$ cat src/rtl/alu_muldiv_seq.sv
// Multi-cycle multiply/divide sequencer that borrows the core ALU's adder.
// Unsigned shift-add multiply (WIDTH x WIDTH -> 2*WIDTH) and restoring divide,
// one iteration per clock, results returned as {hi, lo} with a done pulse.
//
// Handshake: start is sampled only while idle (busy low); op/opa/opb are captured
// on that same edge. busy stays high until the single-cycle done pulse ends, and
// any start seen while busy is dropped. result_hi/lo/div0 are valid while done is
// high and hold until the next operation completes.
module alu_muldiv_seq #(
    parameter int                 WIDTH     = 16,
    parameter logic [WIDTH-1:0]   DIV0_QUOT = {WIDTH{1'b1}}
) (
    input  logic             clk,
    input  logic             reset,
    input  logic             start,
    input  logic             op,
    input  logic [WIDTH-1:0] opa,
    input  logic [WIDTH-1:0] opb,
    output logic [WIDTH-1:0] alu_in0,
    output logic [WIDTH-1:0] alu_in1,
    output logic [3:0]       alu_select,
    input  logic [WIDTH-1:0] alu_out,
    output logic             busy,
    output logic             done,
    output logic [WIDTH-1:0] result_hi,
    output logic [WIDTH-1:0] result_lo,
    output logic             div0,
    output logic [1:0]       state_dbg
);

    localparam int             CW      = $clog2(WIDTH);
    localparam logic [CW-1:0]  LAST    = CW'(WIDTH - 1);
    localparam logic [3:0]     ALU_ADD = 4'b0000;
    localparam logic [3:0]     ALU_SUB = 4'b0001;

    typedef enum logic [1:0] {
        S_IDLE = 2'd0,
        S_RUN  = 2'd1,
        S_DONE = 2'd2
    } state_t;

    // acc_q  : product high half (multiply) / partial remainder (divide)
    // lo_q   : multiplier being shifted out (multiply) / dividend->quotient (divide)
    // opnd_q : multiplicand (multiply) / divisor (divide)
    state_t           state_q, state_d;
    logic [CW-1:0]    count_q, count_d;
    logic             op_q, op_d;
    logic [WIDTH-1:0] acc_q, acc_d;
    logic [WIDTH-1:0] lo_q, lo_d;
    logic [WIDTH-1:0] opnd_q, opnd_d;
    logic             busy_q, busy_d;
    logic             done_q, done_d;
    logic             div0_q, div0_d;
    logic [WIDTH-1:0] res_hi_q, res_hi_d;
    logic [WIDTH-1:0] res_lo_q, res_lo_d;

    logic [WIDTH-1:0] rs;
    logic             ge;
    logic             carry;
    logic [WIDTH-1:0] acc_n;
    logic [WIDTH-1:0] lo_n;

    // ALU drive: derived only from registered state, zero whenever not iterating
    always_comb begin
        alu_in0    = '0;
        alu_in1    = '0;
        alu_select = ALU_ADD;
        rs         = {acc_q[WIDTH-2:0], lo_q[WIDTH-1]};
        // acc_q[MSB] is the 17th bit of the shifted remainder; if set it always exceeds D
        ge         = acc_q[WIDTH-1] | (rs >= opnd_q);
        // adder wrapped iff the sum came out smaller than an addend
        carry      = (alu_out < acc_q);
        if (state_q == S_RUN) begin
            if (op_q) begin
                alu_select = ALU_SUB;
                alu_in0    = rs;
                alu_in1    = opnd_q;
            end else if (lo_q[0]) begin
                alu_select = ALU_ADD;
                alu_in0    = acc_q;
                alu_in1    = opnd_q;
            end
        end
    end

    // One iteration of the selected algorithm, using the ALU result this cycle
    always_comb begin
        acc_n = acc_q;
        lo_n  = lo_q;
        if (op_q) begin
            acc_n = ge ? alu_out : rs;
            lo_n  = {lo_q[WIDTH-2:0], ge};
        end else if (lo_q[0]) begin
            {acc_n, lo_n} = {carry, alu_out, lo_q[WIDTH-1:1]};
        end else begin
            {acc_n, lo_n} = {1'b0, acc_q, lo_q[WIDTH-1:1]};
        end
    end

    // Next-state and registered-output logic of the IDLE/RUN/DONE sequencer
    always_comb begin
        state_d  = state_q;
        count_d  = count_q;
        op_d     = op_q;
        acc_d    = acc_q;
        lo_d     = lo_q;
        opnd_d   = opnd_q;
        div0_d   = div0_q;
        res_hi_d = res_hi_q;
        res_lo_d = res_lo_q;
        case (state_q)
            S_IDLE: begin
                if (start) begin
                    op_d   = op;
                    div0_d = 1'b0;
                    if (op && (opb == '0)) begin
                        state_d  = S_DONE;
                        res_lo_d = DIV0_QUOT;
                        res_hi_d = opa;
                        div0_d   = 1'b1;
                    end else begin
                        state_d = S_RUN;
                        count_d = '0;
                        acc_d   = '0;
                        lo_d    = op ? opa : opb;
                        opnd_d  = op ? opb : opa;
                    end
                end
            end
            S_RUN: begin
                acc_d   = acc_n;
                lo_d    = lo_n;
                count_d = count_q + CW'(1);
                if (count_q == LAST) begin
                    state_d  = S_DONE;
                    res_hi_d = acc_n;
                    res_lo_d = lo_n;
                end
            end
            S_DONE: begin
                state_d = S_IDLE;
            end
            default: begin
                state_d = S_IDLE;
            end
        endcase
        busy_d = (state_d != S_IDLE);
        done_d = (state_d == S_DONE);
    end

    // State and output registers; reset aborts any operation in flight
    always_ff @(posedge clk or posedge reset) begin
        if (reset) begin
            state_q  <= S_IDLE;
            count_q  <= '0;
            op_q     <= 1'b0;
            acc_q    <= '0;
            lo_q     <= '0;
            opnd_q   <= '0;
            busy_q   <= 1'b0;
            done_q   <= 1'b0;
            div0_q   <= 1'b0;
            res_hi_q <= '0;
            res_lo_q <= '0;
        end else begin
            state_q  <= state_d;
            count_q  <= count_d;
            op_q     <= op_d;
            acc_q    <= acc_d;
            lo_q     <= lo_d;
            opnd_q   <= opnd_d;
            busy_q   <= busy_d;
            done_q   <= done_d;
            div0_q   <= div0_d;
            res_hi_q <= res_hi_d;
            res_lo_q <= res_lo_d;
        end
    end

    assign busy      = busy_q;
    assign done      = done_q;
    assign div0      = div0_q;
    assign result_hi = res_hi_q;
    assign result_lo = res_lo_q;
    assign state_dbg = state_q;

endmodule

$ cat config.mk
export PLATFORM = asap7
export DESIGN_NAME = alu_muldiv_seq
export DESIGN_NICKNAME = d
export VERILOG_FILES = /design/src/rtl/alu_muldiv_seq.sv
export SDC_FILE = /design/constraint.sdc
export NUM_CORES = 1
export LEC_CHECK = 0
export BUFFER_PORTS_ARGS = -buffer_cell BUFx3_ASAP7_75t_R
export CORE_MARGIN = 1.2
export CORE_UTILIZATION = 55
export CORNER = WC
export CTS_CLUSTER_SIZE = 10
export DETAILED_ROUTE_END_ITERATION = 8
export GPL_ROUTABILITY_DRIVEN = 0
export PLACE_DENSITY_LB_ADDON = 0.05
export SLEW_MARGIN = 20
export SYNTH_ARGS = -nofsm -noshare
export SYNTH_HDL_FRONTEND = slang
export SYNTH_SLANG_ARGS = --single-unit
$ cat constraint.sdc
# times in ps, capacitances in fF
create_clock -name clk -period 834 [get_ports clk]
set_input_delay 41.7 -clock clk [delete_from_list [all_inputs] [get_ports clk]]
set_output_delay 41.7 -clock clk [all_outputs]
set_load 5 [all_outputs]
# [Yosys cells after proc, flatten, opt, wreduce, memory -nomap -nowiden]
# Index checks and enable logic that the tools add are counted.
[totals] rom_bits=0 ff_bits=90 in_bits=52 mem_count=0 ram_bits=0 latchBits=0
[classes] n_mux=37 reduce_logical=9 add_sub_neg=1 n_eq_ne=7 n_bitwise=2 shift=0 n_lt_le_gt_ge=2 multipliers=0 div_mod_pow=0
[ops] operator="$mux W16" count=23
[ops] operator="$pmux W16 S2" count=4
[ops] operator="$ge A16 B16 Y1" count=1
[ops] operator="$logic_not A16 Y1" count=1
[ops] operator="$lt A16 B16 Y1" count=1
[ops] operator="$mux W4" count=2
[ops] operator="$pmux W4 S2" count=1
[ops] operator="$mux W2" count=3
[ops] operator="$ne A2 B2 Y1 const B" count=3
[ops] operator="$reduce_and A3 Y1" count=2
[ops] operator="$add A4 B1 Y4 const B" count=1
[ops] operator="$eq A4 B4 Y1 const B" count=1
[ops] operator="$pmux W2 S2" count=1
[ops] operator="$reduce_and A4 Y1" count=1
[ops] operator="$reduce_bool A2 Y1" count=2
[ops] operator="$mux W1" count=3
[ops] operator="$eq A2 B1 Y1 const B" count=1
[ops] operator="$eq A2 B2 Y1 const B" count=1
[ops] operator="$logic_not A2 Y1" count=1
[ops] operator="$ne A2 B1 Y1 const B" count=1
[ops] operator="$reduce_and A2 Y1" count=1
[ops] operator="$logic_and A1 B1 Y1" count=1
[ops] operator="$not A1 Y1" count=1
[ops] operator="$or A1 B1 Y1" count=1

# [Longest topological paths before layout]
# Gate-level depths: netlist (run 1).
[depth] depth_word=6 depth_mapped=10 depth_no_buf=8

# [Worst setup path after synthesis (run 1)]
# OpenSTA, ideal clock, no wires.
[synth_timing] kind="register to register" start="register opnd_q[15]" end="register acc_q[12]" path_buffers=1 required_ps=793.0 arrival_ps=517.6 period_less_slack_ps=558.6 stages_incl_launch_ff=10 setup_time_ps=41.0 path_slack_ps=275.4 path_cell_list="DFFASRHQNx1 -> XNOR2x1 -> OA211x2 -> OA211x2 -> NAND3x2 -> AOI21x1 -> BUFx6f -> OR4x1 -> OA211x2 -> OAI22x1"
[synth_via] elab_chain_cells=5
[synth_rtl] element="from (decl)" line="50" text="logic [WIDTH-1:0] opnd_q, opnd_d;"
[synth_rtl] element="from (signal assigned)" line="171" text="opnd_q <= opnd_d;"
[synth_rtl] element="$ge A16 B16 Y1" line="70" text="ge = acc_q[WIDTH-1] | (rs >= opnd_q);"
[synth_rtl] element="$or A1 B1 Y1" line="70"
[synth_rtl] element="$mux W16" line="91" text="acc_n = ge ? alu_out : rs;"
[synth_rtl] element="$mux W16" line="90" text="if (op_q) begin"
[synth_rtl] element="$pmux W16 S2" line="111" text="case (state_q)"
[synth_rtl] element="to (signal assigned)" line="157" text="acc_q <= '0;"
[synth_rtl] element="to (signal assigned)" line="169" text="acc_q <= acc_d;"
[synth_rtl] element="to (decl)" line="48" text="logic [WIDTH-1:0] acc_q, acc_d;"
# No other way between the ends.
# A chain may end at the register's enable or synchronous reset.

# [Worst setup path in the final report (run 1)]
[layout_timing] start="register state_q[0], in the netlist state_dbg[0]" end="register res_hi_q[15], in the netlist result_hi[15]"
[layout_via] elab_chain_cells=3 word_cells_on_any_way=8 cone_classes="eq/ne (4); mux (1); reduce/logical (3)"
[layout_rtl] element="from (decl)" line="45" text="state_t state_q, state_d;"
[layout_rtl] element="from (signal assigned)" line="166" text="state_q <= state_d;"
[layout_rtl] element="$eq A2 B1 Y1 or $logic_not A2 Y1 (tied branches)" line="111"
[layout_rtl] element="$ne A2 B1 Y1 (no line), or another cell as far along"
[layout_rtl] element="$reduce_and A4 Y1 (no line)"
[layout_rtl] element="to (signal assigned)" line="175" text="res_hi_q <= res_hi_d;"
[layout_rtl] element="to (decl)" line="54" text="logic [WIDTH-1:0] res_hi_q, res_hi_d;"
# Parallel ways exist; a longest one is shown, timed or not.

==> impl_metrics.tcl, run 1 <==
set metrics [dict create \
    skew_ps 7.53 \
    slew_viol_final 0 \
    cts_max_level 3 \
    avgViaCountPerCell 7.55 \
    finalSetupTns_ps 0 \
    tightest_slew_ps 250 \
    io_buffers 121 \
    fin_area_sq_um 116 \
    hold_viol 0 \
    dp.cells 1030 \
    dieArea_sq_um 250 \
    io_pins 125 \
    gr-total-overflow 0 \
    nets 1030 \
    initial_core_util 0.560 \
    p_total_mw 0.829 \
    cts_resized 0 \
    clock_latency_ps 99 \
    peakVddDrop_uv 2540 \
    fin_cells 1081 \
    drive_gt1_frac 0.387 \
    syn2layout_area_growth_pct 17.7 \
    fin_crit_sh 0.772 \
    hold_path_depth 4 \
    cts_tree "built" \
    grtUsageTotal 0.123 \
    num_antenna_cells 0 \
    cts.path.max_buffers 2 \
    vias 8159 \
    run_status "finished, final reports clean" \
    critPathArrivalTime_ps 714 \
    cts_buffers 9 \
    first_global_vias 7356 \
    crit_path_max_fanout 32 \
    max-slew-margin-rel 0.220 \
    coreArea_sq_um 176 \
    crit_type "register to register" \
    holdCritPathClass "input port to register" \
    die_h_um 15.8 \
    grt_pass1_wl_um 3890 \
    leakage_nw 1230 \
    post-route-util 0.660 \
    clock_sinks 89 \
    synthesis.area_sq_um 98.9 \
    multi_input_area_sq_um 54.7 \
    dpl.hpwl_um 1860 \
    power_density_mw_per_mm2 7120 \
    start_kind "register" \
    rows 49 \
    timing.fmax_ghz 1.55 \
    grt_max_degree 63 \
    dr.first_iter.drc_count 262 \
    rsz0062_at_grt "no" \
    dpl_cell_area_sq_um 112 \
    end_kind "register" \
    synthCells 777 \
    drc 0 \
    cts_root_buffer "BUFx4" \
    die_x_um 15.8 \
    ys_warn_count 1 \
    yosysSeqAreaShare 0.341 \
    ys_seq_elements 89 \
    reg2reg_depth 9 \
    n_fill_cell 951 \
    avgSynthCellArea_sq_um 0.127 \
    fin_crit_ps 644 \
    first_pass_iters 4 \
    ff_latch_area_sq_um 33.7 \
    setup_viol 0 \
    maxCapViolations 0 \
    crit_required_ps 905 \
    wl_um 2510 \
    clk_pin_slew_ps 45 \
    synth_cell_type_count 43 \
    antenna_left 0 \
    wl_per_cell_um 2.32 \
]
==> power breakdown <==
group	internal, mW	total [mW]	switching, mW
Combinational	0.238	0.533	0.294
Sequential	0.168	0.231	0.0632
Clock	0.0259	0.0646	0.0386
Total	0.431	0.829	0.396
==> cells by family after synthesis <==
family                   synth area share
AO/OA/AOI/OAI                       0.329
AND/OR/NAND/NOR                     0.198
buffers and inverters               0.105
flip-flops                          0.341
XOR/XNOR                           0.0230
adder cells (fa/ha/maj)           0.00265
other                            0.000885
==> critical path, stage by stage, from the launching register on <==
cell and delay [ps]:
DFFASRHQNx1 107, INVx1 49, AND2x2 103, OAI21x1 52, NAND2x1 35, AO21x1 37
BUFx2 103, OR3x1 54, OA21x2 32, OA31x2 40
==> layout make-up <==
| type | count | share of cell area |
|---|---|---|
| Tie cell | 92 | 0.0346 |
| Clock inverter | 5 | 0.00664 |
| Sequential cell | 89 | 0.290 |
| Multi-Input combinational cell | 517 | 0.470 |
| Inverter | 97 | 0.0371 |
| Clock buffer | 11 | 0.0111 |
| Tap cell | 98 | 0.0246 |
| Timing Repair Buffer | 172 | 0.126 |
==> Yosys cell counts <==
cell type / n / area, sq um
AND2x2: 67 / 5.86
AND3x1: 18 / 1.57
AND4x1: 1 / 0.102
AO21x1: 71 / 6.21
AO21x2: 1 / 0.102
AO221x1: 4 / 0.583
AO222x2: 2 / 0.350
AO22x1: 13 / 1.71
AO32x1: 1 / 0.117
AOI211x1: 2 / 0.350
AOI21x1: 49 / 5.72
AOI221x1: 1 / 0.204
AOI22x1: 4 / 0.583
BUFx2: 54 / 3.94
BUFx3: 1 / 0.0875
BUFx4: 2 / 0.204
BUFx4f: 8 / 0.933
BUFx5: 2 / 0.233
BUFx6f: 5 / 0.729
DFFASRHQNx1: 89 / 33.7
INVx1: 97 / 4.24
MAJx2: 2 / 0.262
NAND2x1: 52 / 4.55
NAND3x2: 1 / 0.292
NOR2x1: 19 / 1.66
OA211x2: 54 / 6.30
OA21x2: 24 / 2.45
OA221x2: 1 / 0.233
OA222x2: 1 / 0.175
OA22x2: 2 / 0.292
OA31x2: 1 / 0.219
OAI21x1: 21 / 2.45
OAI22x1: 31 / 4.52
OR2x2: 20 / 1.75
OR3x1: 21 / 1.84
OR4x1: 17 / 1.74
OR4x2: 1 / 0.117
OR5x1: 1 / 0.117
TIEHIx1: 1 / 0.0437
TIELOx1: 1 / 0.0437
XNOR2x1: 2 / 0.350
XNOR2x2: 5 / 0.802
XOR2x2: 7 / 1.12
==> timing repair <==
item	4_1_cts	5_1_grt
hold buffers	34	1
setup buffers	0	0
endpoints found under the hold margin	79	1
==> layout by cell type, fill, tap and decap left out, types with 3 or more instances in the layout <==
| cell | count |
|---|---|
| AND2x2 | 67 |
| AND3x1 | 18 |
| AO21x1 | 71 |
| AO221x1 | 4 |
| AO22x1 | 13 |
| AOI21x1 | 49 |
| AOI22x1 | 4 |
| BUFx10 | 3 |
| BUFx2 | 46 |
| BUFx3 | 121 |
| BUFx4 | 9 |
| DFFASRHQNx1 | 89 |
| INVx1 | 94 |
| NAND2x1 | 52 |
| NOR2x1 | 19 |
| OA211x2 | 54 |
| OA21x2 | 24 |
| OAI21x1 | 21 |
| OAI22x1 | 31 |
| OR2x2 | 20 |
| OR3x1 | 21 |
| OR4x1 | 17 |
| TIEHIx1 | 89 |
| TIELOx1 | 3 |
| XNOR2x2 | 5 |
| XOR2x2 | 7 |
==> per-layer routing <==
metal / wire [um] / GRT usage / share of wire / vias up
M4: 330 / 0.0396 / 0.13 / 69
M7: 0 / 0 / 0 / -
M6: 0 / 0 / 0 / 0
M5: 62 / 0.0238 / 0.025 / 0
M1: - / - / - / 2965
M3: 1200 / 0.239 / 0.48 / 618
M2: 917 / 0.297 / 0.37 / 4507
==> registers in the layout, indices dropped and copies added (netlist names), 4 cells and up <==
register / flops
acc_q: 16
opnd_q: 16
result_lo: 16
lo_q: 16
result_hi: 16
count_q: 4
==> worst paths after layout <==
check	start	to	slack [ps]
max	state_dbg[0]	result_hi[15]	190
min	opa[0]	result_hi[0]	6
max reg2reg	state_dbg[0]	result_hi[15]	190
min reg2reg	result_lo[0]	result_lo[0]	83
max in group asynchronous	reset	acc_q[6]	610
min in group asynchronous	reset	result_lo[13]	12
==> through the flow <==
step	setup WS [ps]	hold WS, ps
finish	190	5.97
global route	164	1.29
CTS	193	2.71
detailed placement	202	84.7
global placement	209	84.6
floorplan	275	68.2
Power figures use the tool's default switching activity.
==> run 2: changes to the inputs <==
--- a/config.mk
+++ b/config.mk
@@ -7,7 +7,7 @@
 export LEC_CHECK = 0
 export BUFFER_PORTS_ARGS = -buffer_cell BUFx3_ASAP7_75t_R
 export CORE_MARGIN = 1.2
-export CORE_UTILIZATION = 55
+export CORE_UTILIZATION = 53
 export CORNER = WC
 export CTS_CLUSTER_SIZE = 10
 export DETAILED_ROUTE_END_ITERATION = 8
==> constraint.sdc (replaced) <==
# times in ps, capacitances in fF
create_clock -name clk -period 517 [get_ports clk]
set_input_delay 25.85 -clock clk [delete_from_list [all_inputs] [get_ports clk]]
set_output_delay 25.85 -clock clk [all_outputs]
set_load 5 [all_outputs]
==> run 2 against run 1 <==
Net effect: first-iteration DRC count is 7.3% lower; final cell count is 9.9% higher; design area is 7.6% higher; core utilization is 2.2 points higher; largest power group unchanged; via count is 6.9% higher; largest cell class unchanged; the run now ends with setup timing unresolved; clock skew hardly changed.
==> impl_metrics.tcl, run 2 (synthesis results as in run 1) <==
set metrics [dict create \
    first_pass_iters 4 \
    run_status "complete, but fails checks" \
    holdCritPathClass "input port to register" \
    max-slew-margin-rel 0.271 \
    crit_path_max_fanout 7 \
    end_kind "register" \
    fin_crit_ps 557 \
    layout_common_cells "BUFx3, BUFx2, INVx1, DFFASRHQNx1, TIEHIx1" \
    crit_end "acc_q[1]" \
    cts_buffers 9 \
    pre_cts_ws_ps -29.9 \
    clock_latency_ps 99 \
    wl_m2_um 958 \
    start_kind "register" \
    wl_um 2710 \
    crit_required_ps 581 \
    drive_gt1_frac 0.452 \
    initial_core_util 0.538 \
    clk_pin_slew_ps 43 \
    cts.path.max_buffers 2 \
    timing.fmax_ghz 1.80 \
    leakage_nw 1400 \
    power_density_mw_per_mm2 11300 \
    nets 1135 \
    grtUsageTotal 0.125 \
    die_x_um 16.1 \
    grt_max_degree 69 \
    maxCapViolations 0 \
    drc 0 \
    num_antenna_cells 0 \
    m4_length_um 406 \
    r2r-start "acc_q[13]" \
    p_total_mw 1.42 \
    setup_ws_ps -40.0 \
    fin_crit_sh 1.08 \
    cts_max_level 3 \
    first_global_vias 7790 \
    hold_viol 0 \
    reg2reg_depth 8 \
    avgViaCountPerCell 7.34 \
    slew_viol_final 0 \
    cts_root_buffer "BUFx4" \
    tightest_slew_ps 233 \
    cts_tree "built" \
    rsz0062_at_grt "yes" \
    skew_ps 7.58 \
    peakVddDrop_uv 4050 \
    coreArea_sq_um 184 \
    clock_sinks 89 \
    io_buffers 121 \
    layout_commonest_cell "BUFx3" \
    die_h_um 16.1 \
    wl_per_cell_um 2.28 \
    critPathArrivalTime_ps 621 \
    grt_pass1_wl_um 4160 \
    gr-total-overflow 0 \
    antenna_left 0 \
    dpl.hpwl_um 2030 \
    dr.first_iter.drc_count 243 \
    crit_type "register to register" \
    io_pins 125 \
    syn2layout_area_growth_pct 26.6 \
    r2r-end "acc_q[1]" \
    setup_viol 32 \
    route.m3.wl_um 1280 \
    startpoint "acc_q[13]" \
    violations "setup timing" \
    r2r_setup_slack_ps -40 \
    rows 50 \
    dieArea_sq_um 258 \
    vias 8723 \
    hold_ws_ps 4.17 \
]
==> run 2: power by group <==
part	switching [mW]	internal, mW
clock	0.0623	0.0326
combinational	0.547	0.448
sequential	0.0534	0.270
total	0.663	0.750
==> run 2: timing repair <==
action | CTS | global route
setup buffers | 5 | 7
pin swaps | 4 | 15
endpoints found under the hold margin | 106 | 4
cloned | 1 | 1
setup endpoints to repair | 46 | 49
resized for setup | 11 | 11
hold buffers | 61 | 3
==> run 2: layout make-up <==
cell class	count	area, sq um
Timing Repair Buffer	277	23.5
Fill cell	1049	58.5
Clock buffer	10	0.991
Inverter	97	4.39
Sequential cell	89	33.7
Clock inverter	6	0.846
Tie cell	92	4.02
Tap cell	100	2.92
Multi-Input combinational cell	517	54.7
==> run 2: how the worst min path moves through the flow <==
stage / slack, ps / cells past startpoint / start / endpoint
after floorplan: 52 / 2 / start / op_q
after global placement: 75 / 2 / start / busy
after detailed placement: 76 / 2 / start / busy
after CTS: 0.3 / 4 / alu_out[7] / acc_q[7]
after global routing: 0.7 / 5 / opb[8] / opnd_q[8]
final: 4 / 5 / opb[8] / opnd_q[8]
==> run 2: worst max-delay path, cell delays in order, from the launching register on <==
cell         delay, ps
DFFASRHQNx1        110
XNOR2x1             40
OA211x2             59
OA211x2             66
AO21x2              61
BUFx6f              40
OR4x1               57
OA211x2             64
OAI22x1             25
==> run 2: metal layers <==
metal | global-route usage | share of wire | up-vias
M6 | 0 | 0 | 0
M3 | 0.244 | 0.47 | 737
M4 | 0.0381 | 0.15 | 82
M1 | - | - | 3176
M5 | 0.0239 | 0.024 | 0
M2 | 0.305 | 0.35 | 4728
M7 | 0 | 0 | -
==> run 2: per-stage QoR <==
step / cell area [sq um] / util / std cells / TNS (ps)
after floorplan: 103 / - / 867 / -721
after global placement: 117 / 0.636 / 1093 / -383
after detailed placement: 117 / 0.638 / 1095 / -626
after CTS: 124 / 0.676 / 1178 / -626
after global routing: 125 / 0.681 / 1188 / -1187
final: 125 / 0.681 / 1188 / -849
==> run 3: changes to the inputs <==
--- a/config.mk
+++ b/config.mk
@@ -6,8 +6,7 @@
 export NUM_CORES = 1
 export LEC_CHECK = 0
 export BUFFER_PORTS_ARGS = -buffer_cell BUFx3_ASAP7_75t_R
-export CORE_MARGIN = 1.2
-export CORE_UTILIZATION = 53
+export CORE_UTILIZATION = 55
 export CORNER = WC
 export CTS_CLUSTER_SIZE = 10
 export DETAILED_ROUTE_END_ITERATION = 8
==> constraint.sdc (replaced) <==
# times in ps, capacitances in fF
create_clock -name clk -period 573 [get_ports clk]
set_input_delay 28.65 -clock clk [delete_from_list [all_inputs] [get_ports clk]]
set_output_delay 28.65 -clock clk [all_outputs]
set_load 2 [all_outputs]
==> run 3 against run 2 <==
Net effect: sequential cell count is the same; final cell count shrank 4.2%; the run now ends clean; via count down 3.5%; clock skew increased by 0.53 ps; total power decreased by 18%; critical path type unchanged; sequential power is 7.7% lower; largest power group unchanged; highest routed layer unchanged; first-iteration DRC count down 0.82%; sequential share of layout area rose by 0.85 points.
==> impl_metrics.tcl, run 3 (synthesis results as in run 1) <==
set metrics [dict create \
    run_status "finished, final reports clean" \
    p_int_mw 0.644 \
    fin_crit_sh 0.982 \
    dpl.hpwl_um 1900 \
    avgViaCountPerCell 7.39 \
    holdCritPathClass "input port to register" \
    layout_common_cells "BUFx3, INVx1, BUFx2, DFFASRHQNx1, TIEHIx1" \
    tightest_slew_ps 212 \
    nets 1088 \
    critPathArrivalTime_ps 626 \
    first_global_vias 7464 \
    layout_commonest_cell "BUFx3" \
    grt_max_degree 69 \
    cts_buffers 9 \
    comb_power_share 0.668 \
    clock_latency_ps 98 \
    gr-total-overflow 0 \
    dpl_cell_area_sq_um 115 \
    num_antenna_cells 0 \
    hold_path_depth 4 \
    die_x_um 15.4 \
    wl_um 2540 \
    io_pins 125 \
    coreArea_sq_um 176 \
    power_density_mw_per_mm2 9620 \
    wl_per_cell_um 2.23 \
    drive_gt1_frac 0.420 \
    switchingPower_mw 0.521 \
    vias 8415 \
    fin_crit_ps 563 \
    cts_max_level 3 \
    reg2reg_depth 9 \
    end_kind "register" \
    setup_viol 0 \
    first_pass_iters 4 \
    start_kind "register" \
    min_to "acc_q[5]" \
    r2r_setup_slack_ps 10 \
    skew_ps 8.11 \
    initial_core_util 0.560 \
    grt_pass1_wl_um 3980 \
    dr.first_iter.drc_count 241 \
    worstHoldStart "alu_out[5]" \
    cts_root_buffer "BUFx4" \
    pwr-share-seq 0.256 \
    rows 49 \
    r2r-end "acc_q[5]" \
    syn2layout_area_growth_pct 22.7 \
    slew_viol_final 0 \
    dp.cells 1063 \
    fin_cells 1138 \
    hold_ws_ps 3.98 \
    crit_type "register to register" \
    clk_pin_slew_ps 42 \
    cts_tree "built" \
    peakVddDrop_uv 4800 \
    sw_frac_of_total 0.447 \
    leakage_nw 1330 \
    p_clk_frac 0.076 \
    antenna_left 0 \
    crit_required_ps 636 \
    grtUsageTotal 0.129 \
    io_buffers 121 \
    die_h_um 15.4 \
    maxCapViolations 0 \
    clock_sinks 89 \
    timing.fmax_ghz 1.78 \
    fin_area_sq_um 121 \
    dieArea_sq_um 237 \
    crit_path_max_fanout 12 \
    max-slew-margin-rel 0.339 \
    cts.path.max_buffers 2 \
    finalSetupTns_ps 0 \
    r2r-start "acc_q[13]" \
    hold_viol 0 \
    drc 0 \
]
run 3: cell count changes in the layout (fill, tap and decap cells not counted), sizes merged:
cell and delta:
INV -2, BUF -46
run 3: power groups by stage:
stage               Sequential (mW)  Combinational (mW)  Clock (mW)
floorplan                     0.293               0.627           0
global placement              0.301               0.757           0
detailed placement            0.302               0.765           0
CTS                           0.298               0.774      0.0893
global route                  0.303               0.815      0.0929
finish                        0.299               0.779      0.0892
run 3: worst max-delay path, cell delays in order, from the launching register on:
cell,delay [ps]
DFFASRHQNx1,112
XNOR2x1,40
OA211x2,59
OA211x2,67
NAND3x2,26
AOI21x1,32
BUFx6f,43
OR4x1,58
OA211x2,65
OAI22x1,23
run 3: per-stage QoR:
step	setup WS, ps	utilization	power (mW)
after floorplan	14.4	-	0.920
after global placement	24.7	0.647	1.06
after detailed placement	20.1	0.649	1.07
after CTS	10.2	0.679	1.16
after global routing	-2.15	0.688	1.21
final	10.5	0.688	1.17
run 3: routing by layer:
layer | GRT usage | vias to the layer above | routed length [um]
M1 | - | 3080 | -
M2 | 0.330 | 4572 | 947
M3 | 0.241 | 700 | 1170
M4 | 0.0334 | 63 | 356
M5 | 0.0315 | 0 | 65
M6 | 0 | 0 | 0
M7 | 0 | - | 0
run 3: layout make-up:
cell class,count,area [sq um]
multi-input combinational,517,54.7
clock inverter,4,0.627
tap,98,2.86
timing repair buffer,230,19.8
clock buffer,11,1.30
tie,92,4.02
fill,972,55.1
inverter,97,4.32
sequential,89,33.7
run 3: repair_timing:
item                                    CTS  global route
resized for setup                         0             1
hold endpoints to repair                100            12
hold buffers                             46             8
setup buffers                             0             4
endpoints found under the setup margin    0            13
run 3: worst max path at each step:
stage / slack, ps / end / depth (start not counted) / start
final: 10 / acc_q[5] / 9 / acc_q[13]
after CTS: 10 / acc_q[14] / 9 / acc_q[13]
after detailed placement: 20 / acc_q[11] / 9 / acc_q[13]
after global placement: 25 / acc_q[0] / 9 / acc_q[13]
after global routing: -2 / acc_q[5] / 9 / acc_q[13]
after floorplan: 14 / acc_q[12] / 9 / opnd_q[15]
